$ cat config.mk
export PLATFORM = ihp-sg13g2
export DESIGN_NAME = id_ex_stage
export DESIGN_NICKNAME = d
export VERILOG_FILES = /design/src/rtl/id_ex_stage_pkg.sv /design/src/rtl/id_ex_stage_load_use_detect.sv /design/src/rtl/id_ex_stage.sv
export SDC_FILE = /design/constraint.sdc
export NUM_CORES = 1
export LEC_CHECK = 0
export BUFFER_PORTS_ARGS = -buffer_cell sg13g2_buf_1
export CORE_MARGIN = 20
export CORE_UTILIZATION = 44
export DETAILED_ROUTE_END_ITERATION = 10
export MAX_ROUTING_LAYER = Metal4
export PLACE_DENSITY = 0.87
export SETUP_SLACK_MARGIN = 0.3
export SLEW_MARGIN = 20
export SYNTH_ARGS = -nofsm -noshare
export SYNTH_HDL_FRONTEND = slang
export SYNTH_SLANG_ARGS = --single-unit
$ cat constraint.sdc
create_clock -name clk -period 4.02 [get_ports clk]
set_clock_uncertainty 0.2 [all_clocks]
set_input_delay 0.201 -clock clk [delete_from_list [all_inputs] [get_ports clk]]
set_output_delay 0.201 -clock clk [all_outputs]
set_load 0.03 [all_outputs]
$ cat src/rtl/id_ex_stage_pkg.sv
// Shared decoder encodings and the ID/EX control word.
package cpu_pkg;

    // alu_op encodings
    localparam logic [2:0] ALU_ADD  = 3'b000;
    localparam logic [2:0] ALU_SUB  = 3'b001;
    localparam logic [2:0] ALU_LOG  = 3'b010;
    localparam logic [2:0] ALU_SHF  = 3'b011;
    localparam logic [2:0] ALU_CMP  = 3'b100;
    localparam logic [2:0] ALU_LUI  = 3'b101;

    // branch class encodings
    localparam logic [1:0] BR_NONE  = 2'b00;
    localparam logic [1:0] BR_COND  = 2'b01;
    localparam logic [1:0] BR_JAL   = 2'b10;
    localparam logic [1:0] BR_JALR  = 2'b11;

    // imm_type encodings
    localparam logic [2:0] IMM_I    = 3'd0;
    localparam logic [2:0] IMM_S    = 3'd1;
    localparam logic [2:0] IMM_B    = 3'd2;
    localparam logic [2:0] IMM_U    = 3'd3;
    localparam logic [2:0] IMM_J    = 3'd4;
    localparam logic [2:0] IMM_R    = 3'd5;

    typedef struct packed {
        logic [2:0] alu_op;
        logic       pc_to_reg_src;
        logic       alu_src;
        logic       rd_src;
        logic       mem_to_reg;
        logic       mem_write;
        logic       mem_read;
        logic       reg_write;
        logic [1:0] branch;
    } ctrl_t;

    localparam ctrl_t CTRL_NOP = '{
        alu_op: ALU_ADD, pc_to_reg_src: 1'b0, alu_src: 1'b0, rd_src: 1'b0,
        mem_to_reg: 1'b0, mem_write: 1'b0, mem_read: 1'b0, reg_write: 1'b0,
        branch: BR_NONE
    };

endpackage

$ cat src/rtl/id_ex_stage_load_use_detect.sv
// Load-use hazard detect: a load in EX whose destination is read by the instruction in ID.
module load_use_detect
    import cpu_pkg::*;
(
    input  logic       ex_valid,
    input  logic       ex_mem_read,
    input  logic       ex_reg_write,
    input  logic [4:0] ex_rd,
    input  logic       id_valid,
    input  logic [4:0] id_rs1,
    input  logic [4:0] id_rs2,
    input  logic [2:0] id_imm_type,
    input  logic       id_alu_src,
    input  logic       id_mem_write,
    output logic       load_use
);

    logic use_rs1;
    logic use_rs2;

    // U/J formats carry no rs1; rs2 is only read for reg-reg ALU ops and stores
    assign use_rs1 = (id_imm_type != IMM_U) && (id_imm_type != IMM_J);
    assign use_rs2 = !id_alu_src || id_mem_write;

    // x0 never carries a real dependency
    assign load_use = ex_valid && ex_mem_read && ex_reg_write && (ex_rd != 5'd0) && id_valid &&
                      ((use_rs1 && (ex_rd == id_rs1)) || (use_rs2 && (ex_rd == id_rs2)));

endmodule

$ cat src/rtl/id_ex_stage.sv
// ID/EX pipeline register with load-use bubble insertion, flush squash and global hold.
module id_ex_stage
    import cpu_pkg::*;
#(
    parameter int XLEN  = 32,
    parameter int CNT_W = 32
) (
    input  logic             clk,
    input  logic             rst,
    input  logic             stall_i,
    input  logic             flush_i,
    input  logic             id_valid_i,
    input  logic [2:0]       id_alu_op_i,
    input  logic             id_pc_to_reg_src_i,
    input  logic             id_alu_src_i,
    input  logic             id_rd_src_i,
    input  logic             id_mem_to_reg_i,
    input  logic             id_mem_write_i,
    input  logic             id_mem_read_i,
    input  logic             id_reg_write_i,
    input  logic [1:0]       id_branch_i,
    input  logic [2:0]       id_imm_type_i,
    input  logic [XLEN-1:0]  id_pc_i,
    input  logic [XLEN-1:0]  id_rs1_data_i,
    input  logic [XLEN-1:0]  id_rs2_data_i,
    input  logic [XLEN-1:0]  id_imm_i,
    input  logic [4:0]       id_rs1_i,
    input  logic [4:0]       id_rs2_i,
    input  logic [4:0]       id_rd_i,
    input  logic [2:0]       id_funct3_i,
    input  logic [6:0]       id_funct7_i,
    output logic             ex_valid_o,
    output logic [2:0]       ex_alu_op_o,
    output logic             ex_pc_to_reg_src_o,
    output logic             ex_alu_src_o,
    output logic             ex_rd_src_o,
    output logic             ex_mem_to_reg_o,
    output logic             ex_mem_write_o,
    output logic             ex_mem_read_o,
    output logic             ex_reg_write_o,
    output logic [1:0]       ex_branch_o,
    output logic [XLEN-1:0]  ex_pc_o,
    output logic [XLEN-1:0]  ex_rs1_data_o,
    output logic [XLEN-1:0]  ex_rs2_data_o,
    output logic [XLEN-1:0]  ex_imm_o,
    output logic [4:0]       ex_rs1_o,
    output logic [4:0]       ex_rs2_o,
    output logic [4:0]       ex_rd_o,
    output logic [2:0]       ex_funct3_o,
    output logic [6:0]       ex_funct7_o,
    output logic             load_use_stall_o,
    output logic [CNT_W-1:0] bubble_cnt_o
);

    ctrl_t ex_ctrl;
    ctrl_t id_ctrl;
    logic  load_use;

    assign id_ctrl = '{
        alu_op: id_alu_op_i, pc_to_reg_src: id_pc_to_reg_src_i, alu_src: id_alu_src_i,
        rd_src: id_rd_src_i, mem_to_reg: id_mem_to_reg_i, mem_write: id_mem_write_i,
        mem_read: id_mem_read_i, reg_write: id_reg_write_i, branch: id_branch_i
    };

    load_use_detect u_lud (
        .ex_valid     (ex_valid_o),
        .ex_mem_read  (ex_ctrl.mem_read),
        .ex_reg_write (ex_ctrl.reg_write),
        .ex_rd        (ex_rd_o),
        .id_valid     (id_valid_i),
        .id_rs1       (id_rs1_i),
        .id_rs2       (id_rs2_i),
        .id_imm_type  (id_imm_type_i),
        .id_alu_src   (id_alu_src_i),
        .id_mem_write (id_mem_write_i),
        .load_use     (load_use)
    );

    // A squashed or frozen ID must not hold fetch
    assign load_use_stall_o = load_use && !flush_i && !stall_i;

    // Priority chain: hold > flush bubble > load-use bubble > capture
    always_ff @(posedge clk or posedge rst) begin
        if (rst) begin
            ex_valid_o    <= 1'b0;
            ex_ctrl       <= CTRL_NOP;
            ex_pc_o       <= '0;
            ex_rs1_data_o <= '0;
            ex_rs2_data_o <= '0;
            ex_imm_o      <= '0;
            ex_rs1_o      <= '0;
            ex_rs2_o      <= '0;
            ex_rd_o       <= '0;
            ex_funct3_o   <= '0;
            ex_funct7_o   <= '0;
            bubble_cnt_o  <= '0;
        end else if (stall_i) begin
            // hold everything
        end else if (flush_i || load_use) begin
            ex_valid_o    <= 1'b0;
            ex_ctrl       <= CTRL_NOP;
            ex_pc_o       <= '0;
            ex_rs1_data_o <= '0;
            ex_rs2_data_o <= '0;
            ex_imm_o      <= '0;
            ex_rs1_o      <= '0;
            ex_rs2_o      <= '0;
            ex_rd_o       <= '0;
            ex_funct3_o   <= '0;
            ex_funct7_o   <= '0;
            bubble_cnt_o  <= bubble_cnt_o + 1'b1;
        end else begin
            ex_valid_o    <= id_valid_i;
            ex_ctrl       <= id_ctrl;
            ex_pc_o       <= id_pc_i;
            ex_rs1_data_o <= id_rs1_data_i;
            ex_rs2_data_o <= id_rs2_data_i;
            ex_imm_o      <= id_imm_i;
            ex_rs1_o      <= id_rs1_i;
            ex_rs2_o      <= id_rs2_i;
            ex_rd_o       <= id_rd_i;
            ex_funct3_o   <= id_funct3_i;
            ex_funct7_o   <= id_funct7_i;
        end
    end

    assign ex_alu_op_o        = ex_ctrl.alu_op;
    assign ex_pc_to_reg_src_o = ex_ctrl.pc_to_reg_src;
    assign ex_alu_src_o       = ex_ctrl.alu_src;
    assign ex_rd_src_o        = ex_ctrl.rd_src;
    assign ex_mem_to_reg_o    = ex_ctrl.mem_to_reg;
    assign ex_mem_write_o     = ex_ctrl.mem_write;
    assign ex_mem_read_o      = ex_ctrl.mem_read;
    assign ex_reg_write_o     = ex_ctrl.reg_write;
    assign ex_branch_o        = ex_ctrl.branch;

endmodule

# Yosys cells after proc, flatten, opt, wreduce, memory -nomap -nowiden
# Index checks and enable logic that the tools add are counted.
totals:
  wordCells: 55
  out_inout_bits: 199
  ff_bits: 198
op_classes:
  bitwise: 1
  muxes: 11
  n_eq_ne: 4
  addsub: 1
  n_reduce_logical: 18
op_table:
  columns: ["op", "n"]
  rows:
  - ["$mux 32", 4]
  - ["$add 32x1->32 const B", 1]
  - ["$mux 5", 3]
  - ["$mux 12", 1]
  - ["$eq 5x5->1", 2]
  - ["$logic_and 1x1->1", 10]
  - ["$mux 7", 1]
  - ["$reduce_bool 5->1", 1]
  - ["$logic_not 1->1", 3]
  - ["$logic_or 1x1->1", 3]
  - ["$mux 3", 1]
  - ["$ne 3x2->1 const B", 1]
  - ["$ne 3x3->1 const B", 1]
  - ["$reduce_and 2->1", 1]
  - ["$mux 1", 1]
  - ["$not 1->1", 1]

# Logic depth before layout (Yosys ltp)
# Gate-level depths: netlist of the first run.
depth:
  ltp_word: 7
  mapped_depth: 10
  depth_no_buf: 7

# Hierarchy
# From an unflattened synthesis of the first run, not the netlist that was laid out.
unflattened:
  hier_cells: 690
  hier_area_um2: 14113.3
modules_own_cells:
  columns: ["mod", "area_each_um2", "cells_per_inst", "instances"]
  rows:
  - ["id_ex_stage", 13824.9, 667, 1]
  - ["load_use_detect", 288.5, 23, 1]

# Worst setup path before layout of the first run
# No wires, ideal clock.
synth_path:
  path_type: "register to register"
  from: "reg bubble_cnt_o[4]"
  to: "reg bubble_cnt_o[20]"
  stages_incl_launch_ff: 10
  path_slack_ps: 2286
  setup_time_ps: 126
  arrival_time_ps: 1408
  required_time_ps: 3694
  cell_sequence: "dfrbpq_1 and4_2 and4_1 buf_8 nand4_1 or2_1 a21oi_2 buf_8 nand4_1 xnor2_1"
synth_between:
  elab_chain_len: 1
synth_rtl:
  columns: ["element", "line_no", "source"]
  rows:
  - ["start: declaration", "id_ex_stage.sv:52", "output logic [CNT_W-1:0] bubble_cnt_o"]
  - ["start signal: assignment", "id_ex_stage.sv:111", "bubble_cnt_o <= bubble_cnt_o + 1'b1;"]
  - ["$add 32x1->32", "id_ex_stage.sv:111", null]
# Every way passes these cells.
# A chain may end at the register's enable or synchronous reset.

# Worst setup path after layout of the first run
layout_path:
  from: "in id_rs1_i[3]"
  to: "reg ex_imm_o[20]"
layout_between:
  elab_chain_len: 6
layout_rtl:
  columns: ["element", "line_no", "source"]
  rows:
  - ["start: declaration", "id_ex_stage.sv:27", "input logic [4:0] id_rs1_i,"]
  - ["$eq 5x5->1", "id_ex_stage_load_use_detect.sv:27", "((use_rs1 && (ex_rd == id_rs1)) || (use_rs2 && (ex_rd == id_rs2)));"]
  - ["$logic_and 1x1->1", "id_ex_stage_load_use_detect.sv:27", null]
  - ["$logic_or 1x1->1", "id_ex_stage_load_use_detect.sv:27", null]
  - ["$logic_and 1x1->1", "id_ex_stage_load_use_detect.sv:26", "assign load_use = ex_valid && ex_mem_read && ex_reg_write && (ex_rd != 5'd0) && id_valid &&"]
  - ["$logic_or 1x1->1", "id_ex_stage.sv:99", "end else if (flush_i || load_use) begin"]
  - ["$mux 32", "id_ex_stage.sv:99", null]
  - ["end signal: assignment", "id_ex_stage.sv:118", "ex_imm_o <= id_imm_i;"]
  - ["end: declaration", "id_ex_stage.sv:45", "output logic [XLEN-1:0] ex_imm_o,"]
# Every way passes these cells.

==> flow_summary_export.csv, run 1 <==
group,metric,value,unit
sta,max_freq,0.424,GHz
logic_synthesis,syn_inst,688,
cells_and_area,areaGrowthSynthToFinish,50.5,%
cts,cts_buffers,49,
logic_synthesis,yosys.cell_types.count,24,
route,drcViolationCount,0,
power_and_ir_drop,p_sw,0.00104,W
sta,fin_crit_sh,58.7,%
route,antenna_left,0,
sta,setup_tns,0,ps
route,routed_wl,46100,µm
grt,antenna_found_initial,0,
route,dr.pass1.iters,5,
grt,overflow,0,
die,die_y,220,µm
power_and_ir_drop,internal_power,0.00426,W
sta,finalHoldViolations,0,
logic_synthesis,synth_warnings,1,
grt,grt_pass1_vias,8171,
cells_and_area,fill_cells,1275,
route,wl_metal4,3800,µm
logic_synthesis,synth_top_area_share,68.3,%
min_path,hold_class,"primary input to register",
logic_synthesis,synth-seq-cells,198,
logic_synthesis,syn_nets,861,
die,nWellTaps,0,
cts,cts_htree_levels,5,
cts,clk_pin_slew,30,ps
cts,cts_tree,"built",
logic_synthesis,avgSynthCellArea,20.6,µm²
job,maxCapViolCount,0,
worst_setup_path,critical_path.endpoint_type,"register",
cells_and_area,fin_area,0.0214,mm²
power_and_ir_drop,p_seq_share,55.2,%
placed_design,gp_congestion,0.787,
power_and_ir_drop,ir_worst_vdd,3.29,mV
route,via_per_inst,6.11,
worst_setup_path,cp.required,4070,ps
sta,finalCriticalPeriod,2360,ps
status,status,"finished, violations left",
die,core_area,0.0311,mm²
logic_synthesis,synth_area,0.0142,mm²
route,dr_wl_metal3,18300,µm
die,placementRows,46,
cells_and_area,final_layout_size_suffix_gt1_share,4.07,%
worst_setup_path,worstPathArrival,2410,ps
logic_synthesis,yosysTopAreaCell,"dfrbpq_1",
sta,rsz0062_at_grt,"false",
power_and_ir_drop,power_density,248,mW/mm²
cells_and_area,fin_nets,1497,
power_and_ir_drop,power.share.clock,33.7,%
power_and_ir_drop,p_leak,813,nW
cts,cts_root_buf,"buf_8",
die,ios,372,
route,wl_per_cell,34.7,µm
placed_design,placement.io_buffers,371,
power_and_ir_drop,power.total,0.00530,W
die,die_area,0.0482,mm²
logic_synthesis,yosys-top-cells-area,"dfrbpq_1, a22oi_1, inv_1",
die,start_util,45.6,%
cells_and_area,final_cells,1328,
route,drt_iter0_markers,605,
status,violations,"fanout limit",
sta,whs,42.7,ps
cts,postCtsSetupBuffers,0,
sta,slew_violations,0,
worst_setup_path,start_kind,"primary input",
cells_and_area,num_antenna_cells,0,
cts,cts_sinks,198,
worst_setup_path,cp_max_fo,7,
sta,relSlewSlack,88.1,%
grt,grt.total_usage,17.3,%
placed_design,dp.cells,1104,
grt,grt_first_pass_wirelength,67000,µm
die,die_w,220,µm
logic_synthesis,yosysSeqAreaShare,68.3,%
grt,grt_max_degree,17,
sta,worst_slew_pin_slew,300,ps
power_and_ir_drop,combPwrFrac,11.1,%
power_and_ir_drop,p_sw_share,19.6,%
placed_design,place_area,0.0171,mm²
sta,drv_fanout,1,
placed_design,dpl.hpwl,29200,µm
sta,setup_viol,0,
cts,worstSkewPairLatency,370,ps
worst_setup_path,crit_type,"primary input to register",
route,vias,8118,
cts,clockBufferDepth,3,
route,metal2Wirelength,23900,µm
==> timing repair <==
| action | CTS | global route |
|---|---|---|
| hold buffers | 169 | 0 |
| hold endpoints to repair | 170 | 0 |
| gates resized for setup | 0 | 0 |
==> cell usage after synthesis <==
master / instances
a21oi_1: 1
a21oi_2: 2
a22oi_1: 167
and2_1: 10
and3_1: 1
and4_1: 6
and4_2: 2
buf_1: 18
buf_2: 15
buf_4: 7
buf_8: 4
dfrbpq_1: 198
inv_1: 169
nand2_1: 7
nand3_1: 12
nand4_1: 16
nor2_1: 3
nor2b_1: 3
nor3_1: 2
nor4_1: 1
o21ai_1: 1
or2_1: 1
xnor2_1: 36
xor2_1: 6
==> registers in the layout (all words and copies together), names as in the netlist, 2 cells and up <==
| signal | count |
|---|---|
| bubble_cnt_o | 32 |
| ex_alu_op_o | 3 |
| ex_branch_o | 2 |
| ex_funct3_o | 3 |
| ex_funct7_o | 7 |
| ex_imm_o | 32 |
| ex_pc_o | 32 |
| ex_rd_o | 5 |
| ex_rs1_data_o | 32 |
| ex_rs1_o | 5 |
| ex_rs2_data_o | 32 |
| ex_rs2_o | 5 |
==> routing by layer <==
layer	up-vias	global-route usage [%]	part of all wire, %
Metal5	-	-	0
Metal1	3775	-	-
Metal2	3869	32.7	52
Metal4	0	2.07	8.2
Metal3	474	17.2	40
==> path summary, 6_finish.rpt <==
kind / from / end / slack [ps] / cells past startpoint
worst max register to register: ex_rd_o[3]$_DFFE_PP0N_ / ex_imm_o[20]$_DFFE_PP0N_ / 1680 / 11
min in group asynchronous: rst / ex_rs1_data_o[14]$_DFFE_PP0N_ / 250 / 3
worst min register to register: bubble_cnt_o[21]$_DFFE_PP0P_ / bubble_cnt_o[21]$_DFFE_PP0P_ / 100 / 1
worst min-delay path: stall_i / ex_valid_o$_DFFE_PP0N_ / 40 / 4
worst max-delay path: id_rs1_i[3] / ex_imm_o[20]$_DFFE_PP0N_ / 1660 / 13
max in group asynchronous: rst / bubble_cnt_o[4]$_DFFE_PP0P_ / 2150 / 8
==> power by group through the flow <==
stage	sequential [W]	combinational (W)	clock, W
CTS	0.00292	0.000562	0.00179
global route	0.00294	0.000628	0.00188
global placement	0.00294	0.000448	0
floorplan	0.00308	0.000142	0
detailed placement	0.00294	0.000460	0
finish	0.00293	0.000589	0.00179
==> area by class of cell <==
class,count,area [µm²],share of cell area (%)
multi-input combinational,277,3120,14.6
inverter,169,922,4.31
timing repair buffer,629,6100,28.5
sequential,198,9700,45.4
clock inverter,6,32.7,0.153
clock buffer,49,1500,7.04
==> kinds of logic after synthesis <==
logic type / count (synthesis) / synth area share (%)
compound gates: 171 / 13.1
xor+xnor: 42 / 4.29
buf+inv: 213 / 9.74
flops: 198 / 68.3
simple gates: 64 / 4.54
==> placed cells by master (no fill, tap or decap), drive strengths merged <==
| cell | n |
|---|---|
| inv | 175 |
| a22oi | 167 |
| nand3 | 12 |
| nand2 | 7 |
| o21ai | 1 |
| xor2 | 6 |
| or2 | 1 |
| buf | 509 |
| dfrbpq | 198 |
| a21oi | 3 |
| and3 | 1 |
| nor2b | 3 |
| nor3 | 2 |
| nor2 | 3 |
| xnor2 | 36 |
| nand4 | 16 |
| dlygate4sd3 | 169 |
| and2 | 10 |
| nor4 | 1 |
| and4 | 8 |
==> critical path: stages <==
cell	delay (ps)
dlygate4sd3_1	350
buf_1	110
xor2_1	160
nor3_1	60
and4_1	90
o21ai_1	260
and2_1	220
buf_1	230
buf_1	170
buf_1	190
buf_1	200
a22oi_1	120
inv_1	50
==> stage by stage <==
step | util (%) | setup WS (ps)
2_1_floorplan | - | 1710
3_3_place_gp | 54.9 | 1930
3_5_place_dp | 54.9 | 1820
4_1_cts | 68.7 | 1830
5_1_grt | 68.7 | 1540
6_report | 68.7 | 1660
Power figures use the tool's default switching activity.
==> inputs of run 2 (changes only) <==
--- a/config.mk
+++ b/config.mk
@@ -5,12 +5,13 @@
 export SDC_FILE = /design/constraint.sdc
 export NUM_CORES = 1
 export LEC_CHECK = 0
+export ABC_AREA = 1
 export BUFFER_PORTS_ARGS = -buffer_cell sg13g2_buf_1
 export CORE_MARGIN = 20
-export CORE_UTILIZATION = 44
+export CORE_UTILIZATION = 49
 export DETAILED_ROUTE_END_ITERATION = 10
 export MAX_ROUTING_LAYER = Metal4
-export PLACE_DENSITY = 0.87
+export PLACE_DENSITY = 0.9
 export SETUP_SLACK_MARGIN = 0.3
 export SLEW_MARGIN = 20
 export SYNTH_ARGS = -nofsm -noshare
==> constraint.sdc (replaced) <==
create_clock -name clk -period 2.46 [get_ports clk]
set_clock_uncertainty 0.2 [all_clocks]
set_input_delay 0.123 -clock clk [delete_from_list [all_inputs] [get_ports clk]]
set_output_delay 0.123 -clock clk [all_outputs]
set_load 0.03 [all_outputs]
==> flow_summary_export.csv, run 2 <==
group,metric,value,unit
worst_setup_path,cp.required,2510,ps
logic_synthesis,yosys.cell_types.count,26,
worst_setup_path,path_delay_family,"buffers and inverters",
logic_synthesis,synthFlopType,"dfrbpq_1",
route,drt_iter0_markers,859,
sta,drv_fanout,1,
die,placementRows,45,
worst_setup_path,crit_chain,"xnor2_1, nand2_1, nor2_1, nand2_1, nand2_1, nand2_2, nand2_2, nor2_2, buf_8, buf_2, buf_2, nand2_1, o21ai_1, dlygate4sd3_1",
worst_setup_path,reg2regPathDepth,14,
grt,antenna_found_initial,0,
route,antenna_left,0,
route,vias,9252,
cts,clk_pin_slew,30,ps
logic_synthesis,syn_inst,882,
power_and_ir_drop,power_density,395,mW/mm²
die,start_util,50.6,%
placed_design,place_area,0.0181,mm²
sta,max_freq,0.494,GHz
logic_synthesis,synth_area,0.0151,mm²
placed_design,dpl.hpwl,30800,µm
die,core_area,0.0298,mm²
route,dr_wl_metal3,19400,µm
worst_setup_path,reg2reg_to,"ex_rs2_o[4]$_DFFE_PP0N_",
logic_synthesis,synth.most_common_cell,"dfrbpq_1",
cts,clockBufferDepth,3,
route,dr.pass1.iters,4,
cells_and_area,final_common_cell,"buf_1",
cells_and_area,areaGrowthSynthToFinish,48.4,%
route,routed_wl,51300,µm
min_path,hold_class,"primary input to register",
logic_synthesis,synth-seq-cells,198,
logic_synthesis,yosysTopAreaCell,"dfrbpq_1",
cts,cts_htree_levels,5,
power_and_ir_drop,power.total,0.00883,W
sta,finalCriticalPeriod,2020,ps
worst_setup_path,crit_type,"register to register",
route,wl_metal4,6190,µm
worst_setup_path,start_kind,"register",
sta,slew_violations,0,
sta,worst_slew_pin_slew,307,ps
worst_setup_path,cpPeakStageDelay,390,ps
worst_setup_path,cp_max_fo,8,
die,die_w,215,µm
sta,setup_tns,0,ps
sta,finalHoldViolations,0,
logic_synthesis,yosys-top-cells-area,"dfrbpq_1, o21ai_1, nand2_1",
cts,cts_sinks,198,
grt,grt_pass1_vias,9167,
worst_setup_path,endpoint,"ex_rs2_o[4]$_DFFE_PP0N_",
worst_setup_path,cp.buffers_inverters,4,
grt,grt.total_usage,19.9,%
grt,grt_first_pass_wirelength,73700,µm
placed_design,placement.io_buffers,371,
die,nWellTaps,0,
power_and_ir_drop,ir_worst_vdd,4.58,mV
logic_synthesis,yosysSeqAreaShare,64.3,%
die,ios,372,
cells_and_area,num_antenna_cells,0,
route,metal2Wirelength,25700,µm
sta,relSlewSlack,87.8,%
cells_and_area,final_layout_size_suffix_gt1_share,4.59,%
cts,cts_tree,"built",
route,drcViolationCount,0,
logic_synthesis,synth_top_area_share,64.3,%
worst_setup_path,worstPathArrival,2070,ps
worst_setup_path,critical_path.endpoint_type,"register",
job,maxCapViolCount,0,
cts,cts_root_buf,"buf_8",
placed_design,dp.cells,1300,
logic_synthesis,synth_warnings,1,
worst_setup_path,cp.depth,14,
worst_setup_path,cp-startpoint,"ex_rd_o[4]$_DFFE_PP0N_",
cells_and_area,fin_area,0.0224,mm²
worst_setup_path,ff2ff_setup_slack,440,ps
placed_design,gp_congestion,0.747,
grt,grt_max_degree,17,
status,status,"finished, violations left",
worst_setup_path,slowest_stage,"dlygate4sd3_1",
worst_setup_path,cp_common_cell,"nand2_1",
logic_synthesis,avgSynthCellArea,17.1,µm²
cells_and_area,final_cells,1525,
sta,fin_crit_sh,82.3,%
cts,worstSkewPairLatency,370,ps
cells_and_area,layout_common_cells,"buf_1, dfrbpq_1, inv_1, nand2_1, dlygate4sd3_1",
cells_and_area,fill_cells,1081,
sta,rsz0062_at_grt,"false",
sta,setup_viol,0,
route,wl_per_cell,33.6,µm
logic_synthesis,netlist_top_cells_count,"dfrbpq_1, inv_1, nand2_1, o21ai_1, nor2_1",
status,violations,"fanout limit",
logic_synthesis,syn_nets,1055,
die,die_y,215,µm
grt,overflow,0,
route,via_per_inst,6.07,
cts,cts_buffers,49,
cells_and_area,fin_nets,1694,
die,die_area,0.0464,mm²
power_and_ir_drop,p_leak,687,nW
worst_setup_path,reg2reg_from,"ex_rd_o[4]$_DFFE_PP0N_",
-- run 2: logic make-up after synthesis --
kind of cell | Yosys count | synth area share, %
AOI/OAI and AO/OA | 180 | 10.8
xor gates and xnor gates | 28 | 2.70
buffers and inverters | 227 | 9.25
DFF | 198 | 64.3
and+or+nand+nor | 249 | 12.9
-- run 2: worst min-delay path: stages --
cell and delay [ps]:
buf_1 110, nor2_2 80, buf_1 150, nand2_1 60
o21ai_1 40
-- run 2: how the worst min path moves through the flow --
stage	startpoint	endpoint	slack [ps]	cells past startpoint
floorplan	id_alu_op_i[0]	ex_alu_op_o[0]$_DFFE_PP0N_	20	2
global placement	bubble_cnt_o[31]$_DFFE_PP0P_	bubble_cnt_o[31]$_DFFE_PP0P_	70	1
detailed placement	bubble_cnt_o[31]$_DFFE_PP0P_	bubble_cnt_o[31]$_DFFE_PP0P_	70	1
CTS	stall_i	bubble_cnt_o[17]$_DFFE_PP0P_	40	4
global route	id_rs2_data_i[16]	ex_rs2_data_o[16]$_DFFE_PP0N_	60	4
finish	stall_i	ex_rs1_data_o[10]$_DFFE_PP0N_	40	5
-- run 2: power breakdown --
group | internal [W] | switching, W
clock network | 0.00194 | 0.00104
registers | 0.00467 | 0.000129
logic | 0.000388 | 0.000664
-- run 2: timing repair --
action	4_1_cts	5_1_grt
hold endpoints to repair	172	0
endpoints found under the setup margin	0	1
resized for setup	0	1
hold buffers	170	0
setup buffers	0	0
-- run 2: stage by stage --
step | hold slack [ps] | utilization, % | setup WS [ps]
global placement | 68.1 | 60.6 | 671
detailed placement | 70.0 | 60.6 | 612
floorplan | 22.4 | - | 922
finish | 41.0 | 75.1 | 435
global route | 63.7 | 75.1 | 334
CTS | 41.6 | 75.1 | 458
-- run 2: layer usage --
metal,vias up,track usage [%],share of wire [%]
Metal1,4154,-,-
Metal3,710,18.6,38
Metal2,4388,38.0,50
Metal4,0,3.39,12
Metal5,-,-,0
-- run 2: layout make-up --
class,instances,area [µm²],share of cell area (%)
clock buffer,49,1500,6.72
clock inverter,6,32.7,0.146
inverter,187,1030,4.61
multi-input combinational,457,3990,17.8
sequential,198,9700,43.3
timing repair buffer,628,6120,27.4
==> inputs of run 3 (changes only) <==
--- a/config.mk
+++ b/config.mk
@@ -8,10 +8,10 @@
 export ABC_AREA = 1
 export BUFFER_PORTS_ARGS = -buffer_cell sg13g2_buf_1
 export CORE_MARGIN = 20
-export CORE_UTILIZATION = 49
+export CORE_UTILIZATION = 44
 export DETAILED_ROUTE_END_ITERATION = 10
 export MAX_ROUTING_LAYER = Metal4
-export PLACE_DENSITY = 0.9
+export PLACE_DENSITY = 0.85
 export SETUP_SLACK_MARGIN = 0.3
 export SLEW_MARGIN = 20
 export SYNTH_ARGS = -nofsm -noshare
==> constraint.sdc (replaced) <==
create_clock -name clk -period 1.8 [get_ports clk]
set_clock_uncertainty 0.2 [all_clocks]
set_input_delay 0.09 -clock clk [delete_from_list [all_inputs] [get_ports clk]]
set_output_delay 0.09 -clock clk [all_outputs]
set_load 0.03 [all_outputs]
==> flow_summary_export.csv, run 3 (synthesis gave the netlist of run 2 again) <==
group,metric,value,unit
grt,overflow,0,
power_and_ir_drop,p_sw_share,21.1,%
cts,cts_htree_levels,5,
cells_and_area,seq_area,0.00974,mm²
cts,cts_buffers,49,
die,nWellTaps,0,
cts,clockBufferDepth,3,
die,die_area,0.0507,mm²
placed_design,place_area,0.0184,mm²
die,start_util,45.0,%
worst_setup_path,cp_max_fo,4,
grt,grt_max_degree,17,
worst_setup_path,cp.required,1510,ps
sta,drv_fanout,1,
cells_and_area,fin_area,0.0248,mm²
min_path,hold_class,"primary input to register",
worst_setup_path,start_kind,"register",
cells_and_area,final_layout_size_suffix_gt1_share,19.5,%
placed_design,dp.cells,1327,
power_and_ir_drop,p_leak,831,nW
cts,cts_tree,"built",
die,die_w,225,µm
route,routed_wl,54800,µm
power_and_ir_drop,power.share.clock,33.0,%
route,drcViolationCount,0,
route,dr.pass1.iters,5,
grt,grt_first_pass_wirelength,74200,µm
power_and_ir_drop,p_seq_share,53.1,%
status,status,"finished, violations left",
worst_setup_path,worstPathArrival,1290,ps
grt,antenna_found_initial,0,
power_and_ir_drop,power_density,497,mW/mm²
placed_design,gp_congestion,0.770,
route,antenna_left,0,
sta,worst_slew_pin_slew,320,ps
sta,setup_viol,0,
power_and_ir_drop,ir_worst_vdd,9.35,mV
cts,clk_pin_slew,30,ps
die,ios,372,
placed_design,placement.io_buffers,371,
cts,worstSkewPairLatency,370,ps
worst_setup_path,critical_path.endpoint_type,"primary output",
sta,finalCriticalPeriod,1580,ps
die,die_y,225,µm
cts,cts_sinks,198,
cells_and_area,final_common_cell,"buf_1",
power_and_ir_drop,combPwrFrac,13.9,%
power_and_ir_drop,internal_power,0.00974,W
cells_and_area,areaGrowthSynthToFinish,64.7,%
grt,grt.total_usage,18.0,%
power_and_ir_drop,p_sw,0.00261,W
route,drt_iter0_markers,878,
cells_and_area,fin_nets,1767,
route,vias,9620,
worst_setup_path,crit_type,"register to primary output",
job,maxCapViolCount,0,
grt,grt_pass1_vias,9205,
die,placementRows,48,
sta,setup_tns,0,ps
cts,cts_root_buf,"buf_8",
placed_design,dpl.hpwl,32000,µm
die,core_area,0.0335,mm²
sta,fin_crit_sh,87.9,%
cells_and_area,multi_input_area,0.00461,mm²
sta,relSlewSlack,87.2,%
cells_and_area,num_antenna_cells,0,
cells_and_area,fill_cells,1184,
sta,finalHoldViolations,0,
cells_and_area,final_cells,1598,
status,violations,"fanout limit",
sta,max_freq,0.632,GHz
cells_and_area,layout_common_cells,"buf_1, inv_1, dfrbpq_1, dlygate4sd3_1, o21ai_1",
sta,rsz0062_at_grt,"true",
route,via_per_inst,6.02,
sta,slew_violations,0,
route,wl_per_cell,34.3,µm
run 3: cell types whose count changed in the layout (fill, tap and decap cells not counted), sizes merged:
| cell | before | now |
|---|---|---|
| dlygate4sd3 | 170 | 169 |
| buf | 507 | 581 |
run 3: timing repair:
item,4_1_cts,5_1_grt
pin swaps,17,15
setup endpoints to repair,178,197
hold endpoints to repair,186,0
hold buffers,169,0
gates resized for setup,88,213
setup buffers,26,21
run 3: layout make-up:
type                            count  share of cell area (%)
Sequential cell                   198                    39.2
Timing Repair Buffer              701                    31.8
Multi-Input combinational cell    457                    18.6
Clock buffer                       49                    6.06
Inverter                          187                    4.17
Clock inverter                      6                   0.132
run 3: path summary, 6_finish.rpt:
kind / cells past startpoint / slack, ps / start / to
setup / recovery: 9 / 220 / ex_rd_o[4]$_DFFE_PP0N_ / load_use_stall_o
hold / removal: 4 / 50 / stall_i / ex_pc_o[5]$_DFFE_PP0N_
setup reg to reg: 12 / 230 / ex_rd_o[4]$_DFFE_PP0N_ / bubble_cnt_o[29]$_DFFE_PP0P_
hold reg to reg: 1 / 80 / bubble_cnt_o[31]$_DFFE_PP0P_ / bubble_cnt_o[31]$_DFFE_PP0P_
max in group asynchronous: 6 / 550 / rst / ex_pc_o[4]$_DFFE_PP0N_
min in group asynchronous: 4 / 260 / rst / bubble_cnt_o[18]$_DFFE_PP0P_
run 3: stage by stage:
step / power (W) / hold slack [ps] / worst slack, ps / util [%]
global placement: 0.00771 / 49.8 / 189 / 54.8
CTS: 0.0120 / 5.07 / 262 / 69.5
detailed placement: 0.00775 / 53.1 / 93.1 / 54.8
global route: 0.0127 / 37.1 / 114 / 74.1
finish: 0.0123 / 54.2 / 217 / 74.1
floorplan: 0.00724 / -10.6 / 303 / -
run 3: power groups by stage:
stage	Combinational, W	Clock [W]	Sequential (W)
after global routing	0.00182	0.00427	0.00657
after detailed placement	0.00118	0	0.00657
after floorplan	0.000338	0	0.00690
after CTS	0.00149	0.00402	0.00652
final	0.00172	0.00408	0.00655
after global placement	0.00115	0	0.00655
run 3: routing by layer:
| layer | global-route usage [%] | routed length, µm | vias up |
|---|---|---|---|
| Metal4 | 2.01 | 5560 | 0 |
| Metal2 | 34.7 | 29200 | 4641 |
| Metal1 | - | - | 4315 |
| Metal5 | - | 0 | - |
| Metal3 | 17.4 | 20100 | 664 |
run 3: worst max-delay path, stage by stage (launching register included):
cell      delay, ps
dfrbpq_2        210
xnor2_1         110
nand2_1          80
nor2_2           70
nand2_2          70
nand2_2          40
nand2_2          60
buf_2            90
nor3_2           90
buf_8           110
